--- config.mk ---
export PLATFORM = ihp-sg13g2
export DESIGN_NAME = hazard_ctrl
export DESIGN_NICKNAME = d
export VERILOG_FILES = /design/src/rtl/hazard_ctrl_pkg.sv /design/src/rtl/hazard_ctrl_load_use.sv /design/src/rtl/hazard_ctrl.sv
export SDC_FILE = /design/constraint.sdc
export NUM_CORES = 1
export LEC_CHECK = 0
export ABC_AREA = 0
export BUFFER_PORTS_ARGS = -buffer_cell sg13g2_buf_2
export CAP_MARGIN = 25
export CELL_PAD_IN_SITES_DETAIL_PLACEMENT = 1
export CELL_PAD_IN_SITES_GLOBAL_PLACEMENT = 2
export CORE_MARGIN = 25
export CORE_UTILIZATION = 30
export DETAILED_ROUTE_END_ITERATION = 10
export PLACE_DENSITY = 0.83
export SLEW_MARGIN = 20
export SYNTH_ARGS = -nofsm -noshare
export SYNTH_HDL_FRONTEND = slang
export SYNTH_SLANG_ARGS = --single-unit
--- constraint.sdc ---
create_clock -name clk -period 1.6 [get_ports clk]
set_clock_uncertainty 0.1 [all_clocks]
set_input_delay 0.32 -clock clk [delete_from_list [all_inputs] [get_ports clk]]
set_output_delay 0.32 -clock clk [all_outputs]
set_load 0.05 [all_outputs]
--- src/rtl/hazard_ctrl_pkg.sv ---
// Shared opcode constants and decode helpers for the decode stage and hazard control.
package hazard_ctrl_pkg;

  localparam logic [5:0] OP_RTYPE = 6'h00;
  localparam logic [5:0] OP_BEQ   = 6'h04;
  localparam logic [5:0] OP_LW    = 6'h23;
  localparam logic [5:0] OP_SW    = 6'h2B;

  typedef enum logic {
    RUN      = 1'b0,
    MEM_WAIT = 1'b1
  } hz_state_t;

  typedef struct packed {
    logic [5:0]  opcode;
    logic [4:0]  rs;
    logic [4:0]  rt;
    logic [15:0] imm;
  } instr_t;

  // Instructions whose rt field is a source operand rather than a destination.
  function automatic logic reads_rt(input logic [5:0] op);
    return (op == OP_RTYPE) || (op == OP_BEQ) || (op == OP_SW);
  endfunction

  function automatic logic is_mem_op(input logic [5:0] op);
    return (op == OP_LW) || (op == OP_SW);
  endfunction

endpackage

--- src/rtl/hazard_ctrl_load_use.sv ---
// Load-use comparator: flags a decode instruction that reads the register an EX-stage load writes.
// Purely combinational, zero latency, no flow control.
module load_use_detect
  import hazard_ctrl_pkg::*;
(
  input  logic [5:0] opcode,
  input  logic [4:0] rs,
  input  logic [4:0] rt,
  input  logic       id_ex_memread,
  input  logic [4:0] id_ex_rt,
  output logic       hazard
);

  logic rs_hit;
  logic rt_hit;

  assign rs_hit = (id_ex_rt == rs);
  assign rt_hit = reads_rt(opcode) && (id_ex_rt == rt);

  // r0 is hardwired zero, so a load targeting it never creates a dependency.
  assign hazard = id_ex_memread && (id_ex_rt != 5'd0) && (rs_hit || rt_hit);

endmodule

--- src/rtl/hazard_ctrl.sv ---
// Pipeline hazard control: memory-wait freeze > taken-branch flush > load-use stall.
// Controls are combinational from state and inputs; counters, wait timer and mem_err are registered.
module hazard_ctrl
  import hazard_ctrl_pkg::*;
#(
  parameter int CNT_W    = 16,
  parameter int WAIT_MAX = 255
) (
  input  logic             clk,
  input  logic             rst_n,
  input  logic [31:0]      if_id_instr,
  input  logic             id_ex_memread,
  input  logic [4:0]       id_ex_rt,
  input  logic             ex_mem_branch,
  input  logic             ex_mem_zero,
  input  logic             ex_mem_memaccess,
  input  logic             dmem_ready,
  output logic             pc_write,
  output logic             if_id_write,
  output logic             id_ex_bubble,
  output logic             if_id_flush,
  output logic             id_ex_flush,
  output logic             ex_mem_flush,
  output logic             pipe_freeze,
  output logic             mem_err,
  output logic [CNT_W-1:0] stall_cnt,
  output logic [CNT_W-1:0] flush_cnt
);

  localparam int                WAIT_W    = $clog2(WAIT_MAX + 1);
  localparam logic [WAIT_W-1:0] WAIT_LAST = WAIT_W'(WAIT_MAX - 1);

  hz_state_t         state;
  logic [WAIT_W-1:0] wait_cnt;
  instr_t            instr;
  logic              lu_hazard;
  logic              last_stall;
  logic              freeze;
  logic              branch_taken;
  logic              lu_stall;
  logic              flush_evt;
  logic              unused_imm;

  assign instr      = if_id_instr;
  assign unused_imm = ^instr.imm;

  load_use_detect u_load_use (
    .opcode        (instr.opcode),
    .rs            (instr.rs),
    .rt            (instr.rt),
    .id_ex_memread (id_ex_memread),
    .id_ex_rt      (id_ex_rt),
    .hazard        (lu_hazard)
  );

  assign freeze       = (state == RUN) ? (ex_mem_memaccess & ~dmem_ready) : ~dmem_ready;
  assign branch_taken = ex_mem_branch & ex_mem_zero;
  assign flush_evt    = branch_taken & ~freeze;
  // The bubble clears the load out of the hazard window, so a repeat the next cycle is the same hazard.
  assign lu_stall     = lu_hazard & ~last_stall & ~freeze & ~branch_taken;

  always_comb begin
    pc_write     = 1'b1;
    if_id_write  = 1'b1;
    id_ex_bubble = 1'b0;
    if_id_flush  = 1'b0;
    id_ex_flush  = 1'b0;
    ex_mem_flush = 1'b0;
    pipe_freeze  = 1'b0;
    if (!rst_n) begin
      pc_write     = 1'b0;
      if_id_write  = 1'b0;
      id_ex_bubble = 1'b1;
    end else if (freeze) begin
      pipe_freeze = 1'b1;
      pc_write    = 1'b0;
      if_id_write = 1'b0;
    end else if (branch_taken) begin
      if_id_flush  = 1'b1;
      id_ex_flush  = 1'b1;
      ex_mem_flush = 1'b1;
    end else if (lu_stall) begin
      pc_write     = 1'b0;
      if_id_write  = 1'b0;
      id_ex_bubble = 1'b1;
    end
  end

  always_ff @(posedge clk or negedge rst_n) begin
    if (!rst_n) begin
      state    <= RUN;
      wait_cnt <= '0;
      mem_err  <= 1'b0;
    end else begin
      case (state)
        RUN: begin
          if (ex_mem_memaccess && !dmem_ready) begin
            state    <= MEM_WAIT;
            wait_cnt <= '0;
          end
        end
        MEM_WAIT: begin
          if (dmem_ready) begin
            state <= RUN;
          end else if (wait_cnt == WAIT_LAST) begin
            // Give up on the access: release the pipe and leave a sticky error.
            state   <= RUN;
            mem_err <= 1'b1;
          end else begin
            wait_cnt <= wait_cnt + WAIT_W'(1);
          end
        end
        default: state <= RUN;
      endcase
    end
  end

  always_ff @(posedge clk or negedge rst_n) begin
    if (!rst_n) begin
      stall_cnt  <= '0;
      flush_cnt  <= '0;
      last_stall <= 1'b0;
    end else begin
      last_stall <= lu_stall;
      if (lu_stall && (stall_cnt != '1)) begin
        stall_cnt <= stall_cnt + CNT_W'(1);
      end
      if (flush_evt && (flush_cnt != '1)) begin
        flush_cnt <= flush_cnt + CNT_W'(1);
      end
    end
  end

endmodule

* Yosys cells after proc, flatten, opt, wreduce, memory -nomap -nowiden
Index checks and enable logic that the tools add are counted.
Storage, ports and cells: output and inout bits 40, word-level logic and storage cells 66, input port bits 44, register bits after elaboration 43
Cells by class: bitwise operators 11, reduce and logical (&&, ||, !) cells 14, $add $sub $neg 3, multiplexer cells 22, equality and inequality tests 10
Operators by type and width (number):
- adder 16 x 1 -> 16 bit, second input constant | 2
- != test 16 bit, second input constant | 2
- two-way mux 8 bit | 3
- two-way mux 1 bit | 17
- one-hot mux 8 bit (2 select lines) | 1
- equality test 5 bit | 2
- adder 8 x 1 -> 8 bit, second input constant | 1
- equality test 8 bit, second input constant | 1
- bitwise AND 1 bit | 6
- equality test 6 x 3 -> 1 bit, second input constant | 1
- equality test 6 bit, second input constant | 1
- logical AND 1 bit | 6
- zero test 6 bit | 1
- AND reduction 3 bit | 2
- inverter 1 bit | 5
- nonzero test 5 bit | 1
- != test 2 bit, second input constant | 2
- logical OR 1 bit | 3
- != test 2 x 1 -> 1 bit, second input constant | 1
- one-hot mux 1 bit (2 select lines) | 1
- zero test 1 bit | 1

* Longest topological paths before layout
Gate-level depths: netlist (run 1).
depth after elaboration 13, gate-level depth with buffers 9, depth with buffers taken out 7

* Hierarchy
Synthesis (run 1) repeated with hierarchy kept, for this count alone.
Unflattened totals: cell total of the unflattened synthesis 236, area total of the unflattened synthesis 4151.3 µm²
Modules (own cells, without submodules):
- hazard_ctrl | area an instance 3881.0 µm², cells an instance 215, seq. area each 2106.5 µm², times used 1
- load_use_detect | area an instance 270.3 µm², cells an instance 21, seq. area each 0.0 µm², times used 1

* Least setup slack after synthesis (run 1)
Ideal clock, no wire load.
path kind input-to-output, start input id_ex_rt[2], end output pc_write, path slack -0.655 ns, arrival time 1.835 ns, cell stages on the path 7, buffers on the path 3, required time 1.180 ns, cells stage by stage nor4_1 a221oi_1 buf_2 buf_2 nand2b_1 nor2b_1 buf_1
On the way: word-level cells in the longest chain between the ends 11, elaborated cells on any way between the ends 14, those cells by class 2 x eq/ne; 4 x mux; 3 x bitwise; 5 x reduce/logical
RTL lines:
- start: declaration | line hazard_ctrl.sv:13 | input logic [4:0] id_ex_rt,
- equality test 5 bit | line hazard_ctrl_load_use.sv:18 | assign rt_hit = reads_rt(opcode) && (id_ex_rt == rt);
- logical AND 1 bit | line hazard_ctrl_load_use.sv:18
- logical OR 1 bit | line hazard_ctrl_load_use.sv:21 | assign hazard = id_ex_memread && (id_ex_rt != 5'd0) && (rs_hit || rt_hit);
- logical AND 1 bit (*) | line hazard_ctrl_load_use.sv:21
- bitwise AND 1 bit (*) (3 in a row) | line hazard_ctrl.sv:60 | assign lu_stall = lu_hazard & ~last_stall & ~freeze & ~branch_taken;
- net lu_stall | line hazard_ctrl.sv:40 | logic lu_stall;
- two-way mux 1 bit (*) (4 in a row)
- end: declaration | line hazard_ctrl.sv:18 | output logic pc_write,
Mark *: on every way through the listed nets, which the timed path passes. The rest lies on a longest branch.

* Worst setup path in the final report (run 1)
start input id_ex_rt[4], end output if_id_write
On the way: word-level cells in the longest chain between the ends 11, elaborated cells on any way between the ends 14, those cells by class 2 x eq/ne; 4 x mux; 3 x bitwise; 5 x reduce/logical
RTL lines:
- equality test 5 bit | line hazard_ctrl_load_use.sv:18
- logical AND 1 bit | line hazard_ctrl_load_use.sv:18
- logical OR 1 bit | line hazard_ctrl_load_use.sv:21
- logical AND 1 bit (*) | line hazard_ctrl_load_use.sv:21
- bitwise AND 1 bit (*) (3 in a row) | line hazard_ctrl.sv:60
- two-way mux 1 bit (*) | line hazard_ctrl.sv:82 | end else if (lu_stall) begin
- two-way mux 1 bit (*) | line hazard_ctrl.sv:78 | end else if (branch_taken) begin
- two-way mux 1 bit (*) | line hazard_ctrl.sv:74 | end else if (freeze) begin
- two-way mux 1 bit (*) | line hazard_ctrl.sv:70 | if (!rst_n) begin
- end: declaration | line hazard_ctrl.sv:19 | output logic if_id_write,
Mark *: on every way between the ends. The rest lies on a longest branch, timed or not.

==> impl_metrics.xml, run 1 <==
<?xml version="1.0" encoding="UTF-8"?>
<metrics>
  <group name="min_path">
    <metric name="worstHoldPathType" unit="">flop to flop</metric>
  </group>
  <group name="synth">
    <metric name="yosys_warnings" unit="">1</metric>
    <metric name="synth_fp_nets" unit="">265</metric>
    <metric name="synth_sequential_area_ratio" unit="%">52.58</metric>
    <metric name="yosys.cell_types.count" unit="">29</metric>
    <metric name="synthesis.area" unit="um^2">4006</metric>
    <metric name="ys_ff_latch" unit="">43</metric>
    <metric name="synth_top_flop_cell" unit="">dfrbpq_1</metric>
    <metric name="postSynthAreaPerCell" unit="um^2">18.13</metric>
    <metric name="postSynthCellCount" unit="">221</metric>
  </group>
  <group name="pwr">
    <metric name="cell_internal_pwr" unit="W">0.001951</metric>
    <metric name="vdd_drop_max" unit="mV">5.097</metric>
    <metric name="cellPowerDensity" unit="nW/um^2">489.6</metric>
    <metric name="total_power" unit="W">0.002505</metric>
    <metric name="p_clk_share" unit="%">19.0</metric>
    <metric name="power.share.sequential" unit="%">65.5</metric>
    <metric name="net-switching-power" unit="W">0.0005541</metric>
    <metric name="p_leak" unit="nW">490.2</metric>
    <metric name="sw_frac_of_total" unit="%">22.12</metric>
    <metric name="comb_power_share" unit="%">15.5</metric>
  </group>
  <group name="timing">
    <metric name="min_period" unit="ns">1.678</metric>
    <metric name="pins_over_their_fanout_limit" unit="">0</metric>
    <metric name="fin_tns_setup" unit="ns">-0.2130</metric>
    <metric name="setup_repair_after_global_routing_missed_its_margin" unit="">true</metric>
    <metric name="finalHoldViolations" unit="">0</metric>
    <metric name="report.final.slew_viol_count" unit="">0</metric>
    <metric name="setup_viol" unit="">3</metric>
    <metric name="timing.fmax" unit="MHz">595.9</metric>
    <metric name="post-route-worst-setup-slack" unit="ns">-0.07816</metric>
    <metric name="slew_headroom" unit="%">90.70</metric>
    <metric name="worst_slew_pin_slew" unit="ns">0.2331</metric>
    <metric name="layout_worst_path_cycle_share" unit="%">104.9</metric>
  </group>
  <group name="final_layout">
    <metric name="final_nets" unit="">361</metric>
    <metric name="mostFrequentLayoutCells" unit="">buf_2 (62), dfrbpq_1 (39), buf_1 (24)</metric>
    <metric name="final_common_cell" unit="">buf_2</metric>
    <metric name="multiInputGateArea" unit="um^2">1767</metric>
    <metric name="num_antenna_cells" unit="">0</metric>
    <metric name="seq_area" unit="um^2">2114</metric>
    <metric name="flow.area_growth_from_synthesis" unit="%">27.72</metric>
    <metric name="fillerInstances" unit="">924</metric>
    <metric name="finish.cell_count_without_fillers" unit="">322</metric>
    <metric name="final_layout_size_suffix_gt1_share" unit="%">27.95</metric>
    <metric name="total_non_filler_cell_area_in_the_finished_layout" unit="um^2">5117</metric>
  </group>
  <group name="setup_path">
    <metric name="worstSetupStartpoint" unit="">id_ex_rt[4]</metric>
    <metric name="crit_required" unit="ns">1.18</metric>
    <metric name="worst_setup_path_endpoint" unit="">if_id_write</metric>
    <metric name="data_arrival_critical_path" unit="ns">1.26</metric>
    <metric name="worst_r2r_startpoint" unit="">stall_cnt[2]</metric>
    <metric name="timing.critical_path.fanout_max" unit="">3</metric>
    <metric name="worst-setup-path-type" unit="">input port to output pin</metric>
    <metric name="reg2regPathDepth" unit="">8</metric>
    <metric name="worst_case_register_to_register_setup_slack" unit="ns">0.13</metric>
    <metric name="worst_setup_path_start_kind" unit="">input port</metric>
    <metric name="critical_path.reg2reg.endpoint" unit="">stall_cnt[3]</metric>
    <metric name="cp-end-kind" unit="">output pin</metric>
  </group>
  <group name="cts">
    <metric name="clock_path_buffers" unit="">2</metric>
    <metric name="clock-sinks" unit="">43</metric>
    <metric name="cts_made_buffers" unit="">9</metric>
    <metric name="cts_tree" unit="">built</metric>
    <metric name="cts.clk_slew.worst_paths" unit="ns">0.04</metric>
    <metric name="root_buffer" unit="">buf_4</metric>
    <metric name="insertion_delay" unit="ns">0.23</metric>
    <metric name="cts-htree-levels" unit="">3</metric>
  </group>
  <group name="grt">
    <metric name="total_congestion_overflow" unit="">0</metric>
    <metric name="grt_start_max_net_pins" unit="">9</metric>
    <metric name="antenna_found_initial" unit="">0</metric>
    <metric name="groute.usage.overall" unit="%">4.447</metric>
    <metric name="grt_pass1_wl" unit="mm">13.32</metric>
    <metric name="first_global_vias" unit="">1945</metric>
  </group>
  <group name="run">
    <metric name="cap_viol_max_count" unit="">0</metric>
  </group>
  <group name="detailed_routing">
    <metric name="route.detailed.vias_per_inst" unit="">5.571</metric>
    <metric name="antenna_violating_nets_post_route" unit="">0</metric>
    <metric name="totalWireLength" unit="mm">8.863</metric>
    <metric name="firstDrtPassIters" unit="">4</metric>
    <metric name="route.detailed.wl_per_inst" unit="um">27.52</metric>
    <metric name="vias" unit="">1794</metric>
    <metric name="1st_iter_drt_viols" unit="">55</metric>
    <metric name="detail_route.drc_violations" unit="">0</metric>
  </group>
  <group name="placed_design">
    <metric name="dpl_cell_area" unit="um^2">4739</metric>
    <metric name="preCtsSetupSlack" unit="ns">-0.1783</metric>
    <metric name="placed_cells_incl_taps" unit="">303</metric>
    <metric name="finalWeightedCongestion" unit="">0.5201</metric>
    <metric name="place_hpwl" unit="mm">7.087</metric>
    <metric name="port_buffers" unit="">67</metric>
  </group>
  <group name="floorplan">
    <metric name="ioPinCount" unit="">84</metric>
    <metric name="fp.dieH" unit="um">165.6</metric>
    <metric name="floorplan.die_area" unit="um^2">27410</metric>
    <metric name="std_cell_rows" unit="">30</metric>
    <metric name="taps" unit="">0</metric>
    <metric name="initial_core_utilization" unit="%">30.79</metric>
    <metric name="chipWidth" unit="um">165.6</metric>
    <metric name="core" unit="um^2">13010</metric>
  </group>
  <group name="status">
    <metric name="violations" unit="">setup timing</metric>
    <metric name="run_status" unit="">finished, violations left</metric>
  </group>
</metrics>
## through the flow
step / hold WS [ns] / util (%)
final: 0.1917 / 39.33
after global placement: 0.1755 / 36.43
after global routing: 0.1777 / 39.33
after detailed placement: 0.1847 / 36.43
after CTS: 0.1842 / 38.90
after floorplan: 0.1940 / -
## worst min path at each step
| stage | startpoint | endpoint | cells past startpoint |
|---|---|---|---|
| 2_1_floorplan | wait_cnt[3] | wait_cnt[3] | 2 |
| 3_3_place_gp | mem_err | mem_err | 1 |
| 3_5_place_dp | mem_err | mem_err | 1 |
| 4_1_cts | rst_n | last_stall | 1 |
| 5_1_grt | rst_n | last_stall | 1 |
| 6_report | stall_cnt[1] | stall_cnt[1] | 1 |
## Yosys cell counts (2+ instances only)
cell type,count,area [um^2]
a22oi_1,2,21.70
nor4_1,4,43.55
buf_2,2,18.14
a21oi_1,4,36.29
xnor2_1,21,304.8
or4_1,2,29.03
dfrbpq_1,43,2107
inv_1,13,70.76
a21o_1,6,76.20
and3_1,6,76.20
mux2_1,5,90.72
nand2b_1,5,45.36
nand4_1,14,152.4
and4_1,5,72.58
o21ai_1,12,108.9
xor2_1,14,203.2
nand2_1,14,101.6
and2_1,7,63.50
nor3_1,6,54.43
buf_1,5,36.29
nand3_1,13,117.9
nor2_1,11,79.83
## area by class of cell
type / instances / share of cell area (%)
Sequential cell: 43 / 41.31
Multi-Input combinational cell: 156 / 34.54
Clock inverter: 5 / 0.5319
Timing Repair Buffer: 94 / 19.40
Clock buffer: 11 / 2.837
Inverter: 13 / 1.383
## sequential cells by signal (all words and copies together), names as in the netlist
signal	flops
flush_cnt	16
mem_err	1
state	1
wait_cnt	8
stall_cnt	16
last_stall	1
## power by group through the flow
stage / Combinational [W] / Clock, W / Sequential [W]
finish: 0.000388 / 0.000476 / 0.00164
global route: 0.000416 / 0.000545 / 0.00165
CTS: 0.000387 / 0.000496 / 0.00164
detailed placement: 0.000371 / 0 / 0.00166
global placement: 0.000365 / 0 / 0.00166
floorplan: 0.000118 / 0 / 0.00177
## kinds of logic (layout without fill, tap and decap cells)
logic type / Yosys count / after routing / share of synthesized area (%)
muxes: 5 / 5 / 2.265
xor gates and xnor gates: 35 / 35 / 12.68
and+or+nand+nor: 91 / 91 / 21.97
DFF: 43 / 43 / 52.58
AOI/OAI and AO/OA: 25 / 25 / 6.429
buffers and inverters: 22 / 123 / 4.076
## per-layer routing
layer   vias up  wire, um  global-route usage, %
Metal5        -         0                      0
Metal4        0         8                      0
Metal1     1001         -                      -
Metal2      791      5032                  11.63
Metal3        2      3823                  6.722
## critical path: stages
cell      delay (ns)
buf_2           0.08
xor2_1          0.11
nor3_1          0.13
nand3_1         0.10
a221oi_1        0.21
nand2b_2        0.16
nor2b_2         0.05
buf_8           0.10
## repair_timing
action	4_1_cts	5_1_grt
hold buffers	0	0
pin swaps	6	5
setup endpoints to repair	3	19
gates resized for setup	12	4
setup buffers	3	3
(Power assumes the default switching activity.)
==> run 2: changes to the inputs <==
Settings changed: CORE_MARGIN 25 to 20, CORE_UTILIZATION 30 to 33, PLACE_DENSITY 0.83 to 0.87.
Clock period 1.6 ns to 1.73 ns, I/O delays scaled along.
==> impl_metrics.xml, run 2 (synthesized netlist as in run 1, its figures left out) <==
<?xml version="1.0" encoding="UTF-8"?>
<metrics>
  <group name="status">
    <metric name="run_status" unit="">finished, violations left</metric>
    <metric name="violations" unit="">setup timing</metric>
  </group>
  <group name="cts">
    <metric name="cts_made_buffers" unit="">9</metric>
    <metric name="cts_tree" unit="">built</metric>
    <metric name="clock_path_buffers" unit="">2</metric>
    <metric name="insertion_delay" unit="ns">0.24</metric>
    <metric name="root_buffer" unit="">buf_4</metric>
    <metric name="clock-sinks" unit="">43</metric>
    <metric name="cts-htree-levels" unit="">3</metric>
    <metric name="cts.clk_slew.worst_paths" unit="ns">0.04</metric>
  </group>
  <group name="timing">
    <metric name="report.final.slew_viol_count" unit="">0</metric>
    <metric name="setup_repair_after_global_routing_missed_its_margin" unit="">true</metric>
    <metric name="timing.fmax" unit="MHz">575.5</metric>
    <metric name="finalHoldViolations" unit="">0</metric>
    <metric name="min_period" unit="ns">1.738</metric>
    <metric name="post-route-worst-setup-slack" unit="ns">-0.007683</metric>
    <metric name="fin_tns_setup" unit="ns">-0.01486</metric>
    <metric name="setup_viol" unit="">2</metric>
    <metric name="slew_headroom" unit="%">90.76</metric>
    <metric name="pins_over_their_fanout_limit" unit="">0</metric>
    <metric name="worst_slew_pin_slew" unit="ns">0.2316</metric>
    <metric name="layout_worst_path_cycle_share" unit="%">100.4</metric>
  </group>
  <group name="floorplan">
    <metric name="initial_core_utilization" unit="%">34.44</metric>
    <metric name="fp.dieH" unit="um">150.2</metric>
    <metric name="ioPinCount" unit="">84</metric>
    <metric name="taps" unit="">0</metric>
    <metric name="floorplan.die_area" unit="um^2">22550</metric>
    <metric name="chipWidth" unit="um">150.2</metric>
    <metric name="std_cell_rows" unit="">28</metric>
    <metric name="core" unit="um^2">11630</metric>
  </group>
  <group name="placed_design">
    <metric name="place_hpwl" unit="mm">7.099</metric>
    <metric name="preCtsSetupSlack" unit="ns">-0.05919</metric>
    <metric name="finalWeightedCongestion" unit="">0.4882</metric>
    <metric name="port_buffers" unit="">67</metric>
  </group>
  <group name="grt">
    <metric name="first_global_vias" unit="">1973</metric>
    <metric name="groute.usage.overall" unit="%">5.712</metric>
    <metric name="total_congestion_overflow" unit="">0</metric>
    <metric name="grt_pass1_wl" unit="mm">13.82</metric>
    <metric name="grt_start_max_net_pins" unit="">9</metric>
    <metric name="antenna_found_initial" unit="">0</metric>
  </group>
  <group name="setup_path">
    <metric name="crit_required" unit="ns">1.28</metric>
    <metric name="timing.critical_path.fanout_max" unit="">3</metric>
    <metric name="cpPeakStageDelay" unit="ns">0.16</metric>
    <metric name="worst-setup-path-type" unit="">input port to output pin</metric>
    <metric name="data_arrival_critical_path" unit="ns">1.29</metric>
    <metric name="worst_r2r_startpoint" unit="">stall_cnt[2]</metric>
    <metric name="worst_case_register_to_register_setup_slack" unit="ns">0.17</metric>
    <metric name="cp-end-kind" unit="">output pin</metric>
    <metric name="critical_path.reg2reg.endpoint" unit="">stall_cnt[1]</metric>
    <metric name="reg2regPathDepth" unit="">7</metric>
    <metric name="worst_setup_path_start_kind" unit="">input port</metric>
    <metric name="cell_at_the_slowest_stage_of_the_critical_path" unit="">a221oi_1</metric>
    <metric name="worstSetupStartpoint" unit="">id_ex_rt[3]</metric>
    <metric name="timing.critical_path.cells" unit="">buf_16, xor2_1, nor4_1, nand3_1, a221oi_1, buf_2, nand2b_2, nor2b_2, buf_8</metric>
  </group>
  <group name="detailed_routing">
    <metric name="detail_route.drc_violations" unit="">0</metric>
    <metric name="1st_iter_drt_viols" unit="">66</metric>
    <metric name="route.detailed.wl_per_inst" unit="um">27.73</metric>
    <metric name="route.detailed.vias_per_inst" unit="">5.684</metric>
    <metric name="vias" unit="">1836</metric>
    <metric name="totalWireLength" unit="mm">8.957</metric>
    <metric name="antenna_violating_nets_post_route" unit="">0</metric>
    <metric name="firstDrtPassIters" unit="">4</metric>
  </group>
  <group name="final_layout">
    <metric name="num_antenna_cells" unit="">0</metric>
    <metric name="reg.largest.list" unit="">flush_cnt (16), stall_cnt (16), wait_cnt (8)</metric>
    <metric name="mostFrequentLayoutCells" unit="">buf_2 (64), dfrbpq_1 (43), buf_1 (26)</metric>
    <metric name="final_common_cell" unit="">buf_2</metric>
    <metric name="final_nets" unit="">364</metric>
    <metric name="flow.area_growth_from_synthesis" unit="%">26.31</metric>
    <metric name="finish.utilization" unit="%">43.50</metric>
    <metric name="final_layout_size_suffix_gt1_share" unit="%">26.01</metric>
  </group>
  <group name="pwr">
    <metric name="sw_frac_of_total" unit="%">22.58</metric>
    <metric name="p_leak" unit="nW">408.7</metric>
    <metric name="comb_power_share" unit="%">15.5</metric>
    <metric name="total_power" unit="W">0.002308</metric>
    <metric name="power.share.sequential" unit="%">65.8</metric>
    <metric name="net-switching-power" unit="W">0.0005213</metric>
    <metric name="cellPowerDensity" unit="nW/um^2">456.2</metric>
    <metric name="cell_internal_pwr" unit="W">0.001787</metric>
    <metric name="p_clk_share" unit="%">18.7</metric>
    <metric name="vdd_drop_max" unit="mV">6.776</metric>
  </group>
  <group name="min_path">
    <metric name="min_delay_path_depth" unit="">1</metric>
    <metric name="worstHoldPathType" unit="">flop to flop</metric>
    <metric name="min_delay_worst_endpoint" unit="">mem_err</metric>
    <metric name="min_from" unit="">mem_err</metric>
  </group>
  <group name="run">
    <metric name="cap_viol_max_count" unit="">0</metric>
  </group>
</metrics>
==> run 2: cell types whose count changed in the layout (fill, tap and decap cells not counted) <==
cell,delta
buf_1,+2
buf_2,+2
buf_8,-3
dfrbpq_1,+4
dfrbpq_2,-4
nor4_1,+1
nor4_2,-1
==> run 2: critical path, delay by kind of cell <==
kind / cells / cell delay, ns
AO/OA/AOI/OAI: 1 / 0.16
XOR/XNOR: 1 / 0.10
buffers and inverters: 3 / 0.28
AND/OR/NAND/NOR: 4 / 0.41
==> run 2: layer usage <==
metal   GRT usage (%)  vias up  part of all wire (%)  wire length, um
Metal3          7.687        8                    37             3339
Metal1              -     1004                     -                -
Metal5              0        -                     0                0
Metal2          16.21      824                    62             5573
Metal4              0        0                  0.49               44
==> run 2: worst max path at each step <==
stage	slack (ns)	end
floorplan	-0.29	pc_write
global placement	-0.05	if_id_write
detailed placement	-0.06	pc_write
CTS	-0.02	pc_write
global route	-0.09	pc_write
finish	-0.008	if_id_write
==> run 2: layout make-up <==
type                            count  area [um^2]
Timing Repair Buffer               97        968.9
Inverter                           13        70.76
Clock inverter                      5        27.22
Clock buffer                        9        130.6
Fill cell                         809         6574
Sequential cell                    43         2107
Multi-Input combinational cell    156         1756
==> run 2: power groups by stage <==
stage	Combinational, W	Sequential (W)	Clock, W
after floorplan	0.000110	0.00163	0
after global placement	0.000336	0.00153	0
after detailed placement	0.000343	0.00154	0
after CTS	0.000354	0.00152	0.000447
after global routing	0.000382	0.00153	0.000489
final	0.000358	0.00152	0.000431
==> run 2: stage by stage <==
step | hold slack [ns] | std cells | cell area, um^2
2_1_floorplan | 0.1940 | 221 | 4052
3_3_place_gp | 0.1736 | 306 | 4739
3_5_place_dp | 0.1799 | 306 | 4739
4_1_cts | 0.1930 | 322 | 4988
5_1_grt | 0.2077 | 323 | 5060
6_report | 0.1857 | 323 | 5060
==> run 2: what timing repair did <==
item | in CTS | in global routing
pin swaps | 0 | 3
hold buffers | 0 | 0
gates resized for setup | 7 | 5
setup buffers | 2 | 1
endpoints found under the setup margin | 3 | 3
==> run 3: changes to the inputs <==
Settings changed: PLACE_DENSITY 0.87 to 0.86, SYNTH_HIERARCHICAL from default to 1.
==> impl_metrics.xml, run 3 <==
<?xml version="1.0" encoding="UTF-8"?>
<metrics>
  <group name="cts">
    <metric name="cts_hold_buf" unit="">0</metric>
    <metric name="root_buffer" unit="">buf_4</metric>
    <metric name="cts.clk_slew.worst_paths" unit="ns">0.05</metric>
    <metric name="clock_path_buffers" unit="">2</metric>
    <metric name="insertion_delay" unit="ns">0.23</metric>
    <metric name="cts-htree-levels" unit="">3</metric>
    <metric name="clock-sinks" unit="">43</metric>
    <metric name="cts_made_buffers" unit="">9</metric>
    <metric name="cts_tree" unit="">built</metric>
  </group>
  <group name="final_layout">
    <metric name="final_nets" unit="">375</metric>
    <metric name="flow.area_growth_from_synthesis" unit="%">26.22</metric>
    <metric name="num_antenna_cells" unit="">0</metric>
    <metric name="final_layout_size_suffix_gt1_share" unit="%">29.04</metric>
    <metric name="finish.utilization" unit="%">44.27</metric>
    <metric name="final_common_cell" unit="">buf_2</metric>
    <metric name="mostFrequentLayoutCells" unit="">buf_2 (62), dfrbpq_1 (43), buf_1 (22)</metric>
    <metric name="reg.largest.list" unit="">flush_cnt (16), stall_cnt (16), wait_cnt (8)</metric>
    <metric name="fillerInstances" unit="">818</metric>
    <metric name="finish.cell_count_without_fillers" unit="">334</metric>
  </group>
  <group name="setup_path">
    <metric name="cp-end-kind" unit="">output pin</metric>
    <metric name="worst-setup-path-type" unit="">input port to output pin</metric>
    <metric name="critical_path.reg2reg.endpoint" unit="">stall_cnt[14]</metric>
    <metric name="reg2regPathDepth" unit="">8</metric>
    <metric name="data_arrival_critical_path" unit="ns">1.38</metric>
    <metric name="worst_setup_path_start_kind" unit="">input port</metric>
    <metric name="timing.critical_path.fanout_max" unit="">2</metric>
    <metric name="worstSetupStartpoint" unit="">if_id_instr[20]</metric>
    <metric name="worst_r2r_startpoint" unit="">state</metric>
    <metric name="crit_required" unit="ns">1.28</metric>
    <metric name="worst_case_register_to_register_setup_slack" unit="ns">0.32</metric>
  </group>
  <group name="timing">
    <metric name="min_period" unit="ns">1.821</metric>
    <metric name="post-route-worst-setup-slack" unit="ns">-0.09116</metric>
    <metric name="report.final.slew_viol_count" unit="">0</metric>
    <metric name="worst_slew_pin_slew" unit="ns">0.3313</metric>
    <metric name="setup_repair_after_global_routing_missed_its_margin" unit="">true</metric>
    <metric name="timing.fmax" unit="MHz">549.1</metric>
    <metric name="pins_over_their_fanout_limit" unit="">0</metric>
    <metric name="layout_worst_path_cycle_share" unit="%">105.3</metric>
    <metric name="finalHoldViolations" unit="">0</metric>
    <metric name="fin_tns_setup" unit="ns">-0.3684</metric>
    <metric name="setup_viol" unit="">10</metric>
    <metric name="slew_headroom" unit="%">86.79</metric>
  </group>
  <group name="min_path">
    <metric name="min_delay_worst_endpoint" unit="">mem_err</metric>
    <metric name="min_delay_path_depth" unit="">1</metric>
    <metric name="worstHoldPathType" unit="">flop to flop</metric>
    <metric name="min_from" unit="">mem_err</metric>
  </group>
  <group name="grt">
    <metric name="groute.usage.overall" unit="%">5.429</metric>
    <metric name="total_congestion_overflow" unit="">0</metric>
    <metric name="antenna_found_initial" unit="">0</metric>
    <metric name="grt_start_max_net_pins" unit="">9</metric>
    <metric name="first_global_vias" unit="">2135</metric>
    <metric name="grt_pass1_wl" unit="mm">14.28</metric>
  </group>
  <group name="status">
    <metric name="run_status" unit="">finished, violations left</metric>
    <metric name="violations" unit="">setup timing</metric>
  </group>
  <group name="run">
    <metric name="cap_viol_max_count" unit="">0</metric>
  </group>
  <group name="floorplan">
    <metric name="fp.dieH" unit="um">152.2</metric>
    <metric name="ioPinCount" unit="">84</metric>
    <metric name="chipWidth" unit="um">152.2</metric>
    <metric name="initial_core_utilization" unit="%">35.07</metric>
    <metric name="floorplan.die_area" unit="um^2">23150</metric>
    <metric name="core" unit="um^2">11840</metric>
    <metric name="taps" unit="">0</metric>
    <metric name="std_cell_rows" unit="">28</metric>
  </group>
  <group name="detailed_routing">
    <metric name="antenna_violating_nets_post_route" unit="">0</metric>
    <metric name="route.detailed.wl_per_inst" unit="um">27.31</metric>
    <metric name="totalWireLength" unit="mm">9.121</metric>
    <metric name="detail_route.drc_violations" unit="">0</metric>
    <metric name="vias" unit="">1931</metric>
    <metric name="firstDrtPassIters" unit="">4</metric>
    <metric name="1st_iter_drt_viols" unit="">87</metric>
    <metric name="route.detailed.vias_per_inst" unit="">5.781</metric>
  </group>
  <group name="synth">
    <metric name="yosys_warnings" unit="">4</metric>
    <metric name="synth_fp_nets" unit="">280</metric>
    <metric name="postSynthCellCount" unit="">236</metric>
    <metric name="yosys.cell_types.count" unit="">32</metric>
    <metric name="synth.top_cells.by_area" unit="">dfrbpq_1 (51%), xnor2_1 (4.2%), xor2_1 (4.2%), a21o_1 (4.0%), nand3_1 (3.5%)</metric>
    <metric name="postSynthAreaPerCell" unit="um^2">17.59</metric>
    <metric name="synth_sequential_area_ratio" unit="%">50.74</metric>
    <metric name="synth_commonest_cells" unit="">dfrbpq_1 (43), nand2_1 (18), nand3_1 (16), a21o_1 (13)</metric>
    <metric name="synth_largest_type_area_fraction" unit="%">50.74</metric>
    <metric name="synthesis.area" unit="um^2">4151</metric>
    <metric name="synth_top_area_cell" unit="">dfrbpq_1</metric>
    <metric name="synth_top_flop_cell" unit="">dfrbpq_1</metric>
    <metric name="yosysMostFrequentCell" unit="">dfrbpq_1</metric>
    <metric name="ys_ff_latch" unit="">43</metric>
  </group>
  <group name="placed_design">
    <metric name="placed_cells_incl_taps" unit="">316</metric>
    <metric name="port_buffers" unit="">67</metric>
    <metric name="place_hpwl" unit="mm">7.201</metric>
    <metric name="finalWeightedCongestion" unit="">0.5170</metric>
  </group>
  <group name="pwr">
    <metric name="p_leak" unit="nW">411.9</metric>
    <metric name="power.share.sequential" unit="%">64.0</metric>
    <metric name="p_clk_share" unit="%">18.0</metric>
    <metric name="cellPowerDensity" unit="nW/um^2">454.7</metric>
    <metric name="sw_frac_of_total" unit="%">24.08</metric>
    <metric name="cell_internal_pwr" unit="W">0.001808</metric>
    <metric name="comb_power_share" unit="%">17.9</metric>
    <metric name="net-switching-power" unit="W">0.0005738</metric>
    <metric name="vdd_drop_max" unit="mV">3.747</metric>
  </group>
</metrics>
==> run 3: cell count changes after synthesis, sizes merged, moves of 4 or more <==
cell | before | now
a21o | 6 | 13
o21ai | 12 | 8
nand2b | 5 | 9
nand2 | 14 | 18
nand4 | 14 | 10
and3 | 7 | 11
xnor2 | 21 | 12
a21oi | 4 | 11
nor2b | 1 | 6
==> run 3: timing repair <==
action / CTS / global route
setup buffers: 1 / 3
pin swaps: 9 / 9
cloned: 0 / 0
setup endpoints to repair: 3 / 19
resized for setup: 14 / 13
==> run 3: how the worst max path moves through the flow <==
stage,to,cells past startpoint
4_1_cts,id_ex_bubble,10
6_report,id_ex_bubble,10
3_5_place_dp,stall_cnt[13],11
5_1_grt,id_ex_bubble,10
3_3_place_gp,stall_cnt[13],11
2_1_floorplan,stall_cnt[11],11
==> run 3: power groups by stage <==
stage / clock [W] / sequential, W / combinational [W]
2_1_floorplan: 0 / 0.00167 / 0.000127
3_3_place_gp: 0 / 0.00154 / 0.000400
3_5_place_dp: 0 / 0.00154 / 0.000410
4_1_cts: 0.000449 / 0.00153 / 0.000423
5_1_grt: 0.000487 / 0.00153 / 0.000455
6_report: 0.000430 / 0.00153 / 0.000427
==> run 3: final cells by class <==
type / count / area, um^2 / area share (%)
Sequential cell: 43 / 2107 / 40.20
Multi-Input combinational cell: 173 / 1920 / 36.63
Timing Repair Buffer: 94 / 1002 / 19.11
Clock buffer: 9 / 130.6 / 2.493
Inverter: 10 / 54.43 / 1.039
Clock inverter: 5 / 27.22 / 0.5194
==> run 3: cells by family (layout without fill, tap and decap cells) <==
group | Yosys count | in the layout | share of synthesized area (%)
multiplexers | 6 | 6 | 2.622
buffers and inverters | 20 | 118 | 3.846
AO/OA/AOI/OAI | 34 | 34 | 8.740
XOR/XNOR | 24 | 24 | 8.392
flip-flops | 43 | 43 | 50.74
AND/OR/NAND/NOR | 109 | 109 | 25.66
==> run 3: per-stage QoR <==
step	setup slack [ns]	total power [W]	hold WS, ns	area (um^2)
after global routing	-0.2097	0.002477	0.2098	5240
final	-0.09116	0.002383	0.1939	5240
after floorplan	0.04509	0.001794	0.1980	4153
after global placement	-0.1870	0.001941	0.1764	4824
after CTS	-0.1277	0.002398	0.1974	5098
after detailed placement	-0.1986	0.001954	0.1839	4824
==> run 3: routing by layer <==
layer	wire, um	vias to the layer above	track usage (%)
Metal1	-	1045	-
Metal2	5607	880	15.30
Metal3	3469	6	7.398
Metal4	44	0	0
Metal5	0	-	0
==> run 3: critical path: stages <==
cell	delay [ns]
buf_16	0.06
xor2_1	0.11
nor4_2	0.16
nand3_1	0.14
a21oi_2	0.08
nand2b_1	0.08
a221oi_1	0.11
buf_2	0.11
nand2b_2	0.09
buf_8	0.09
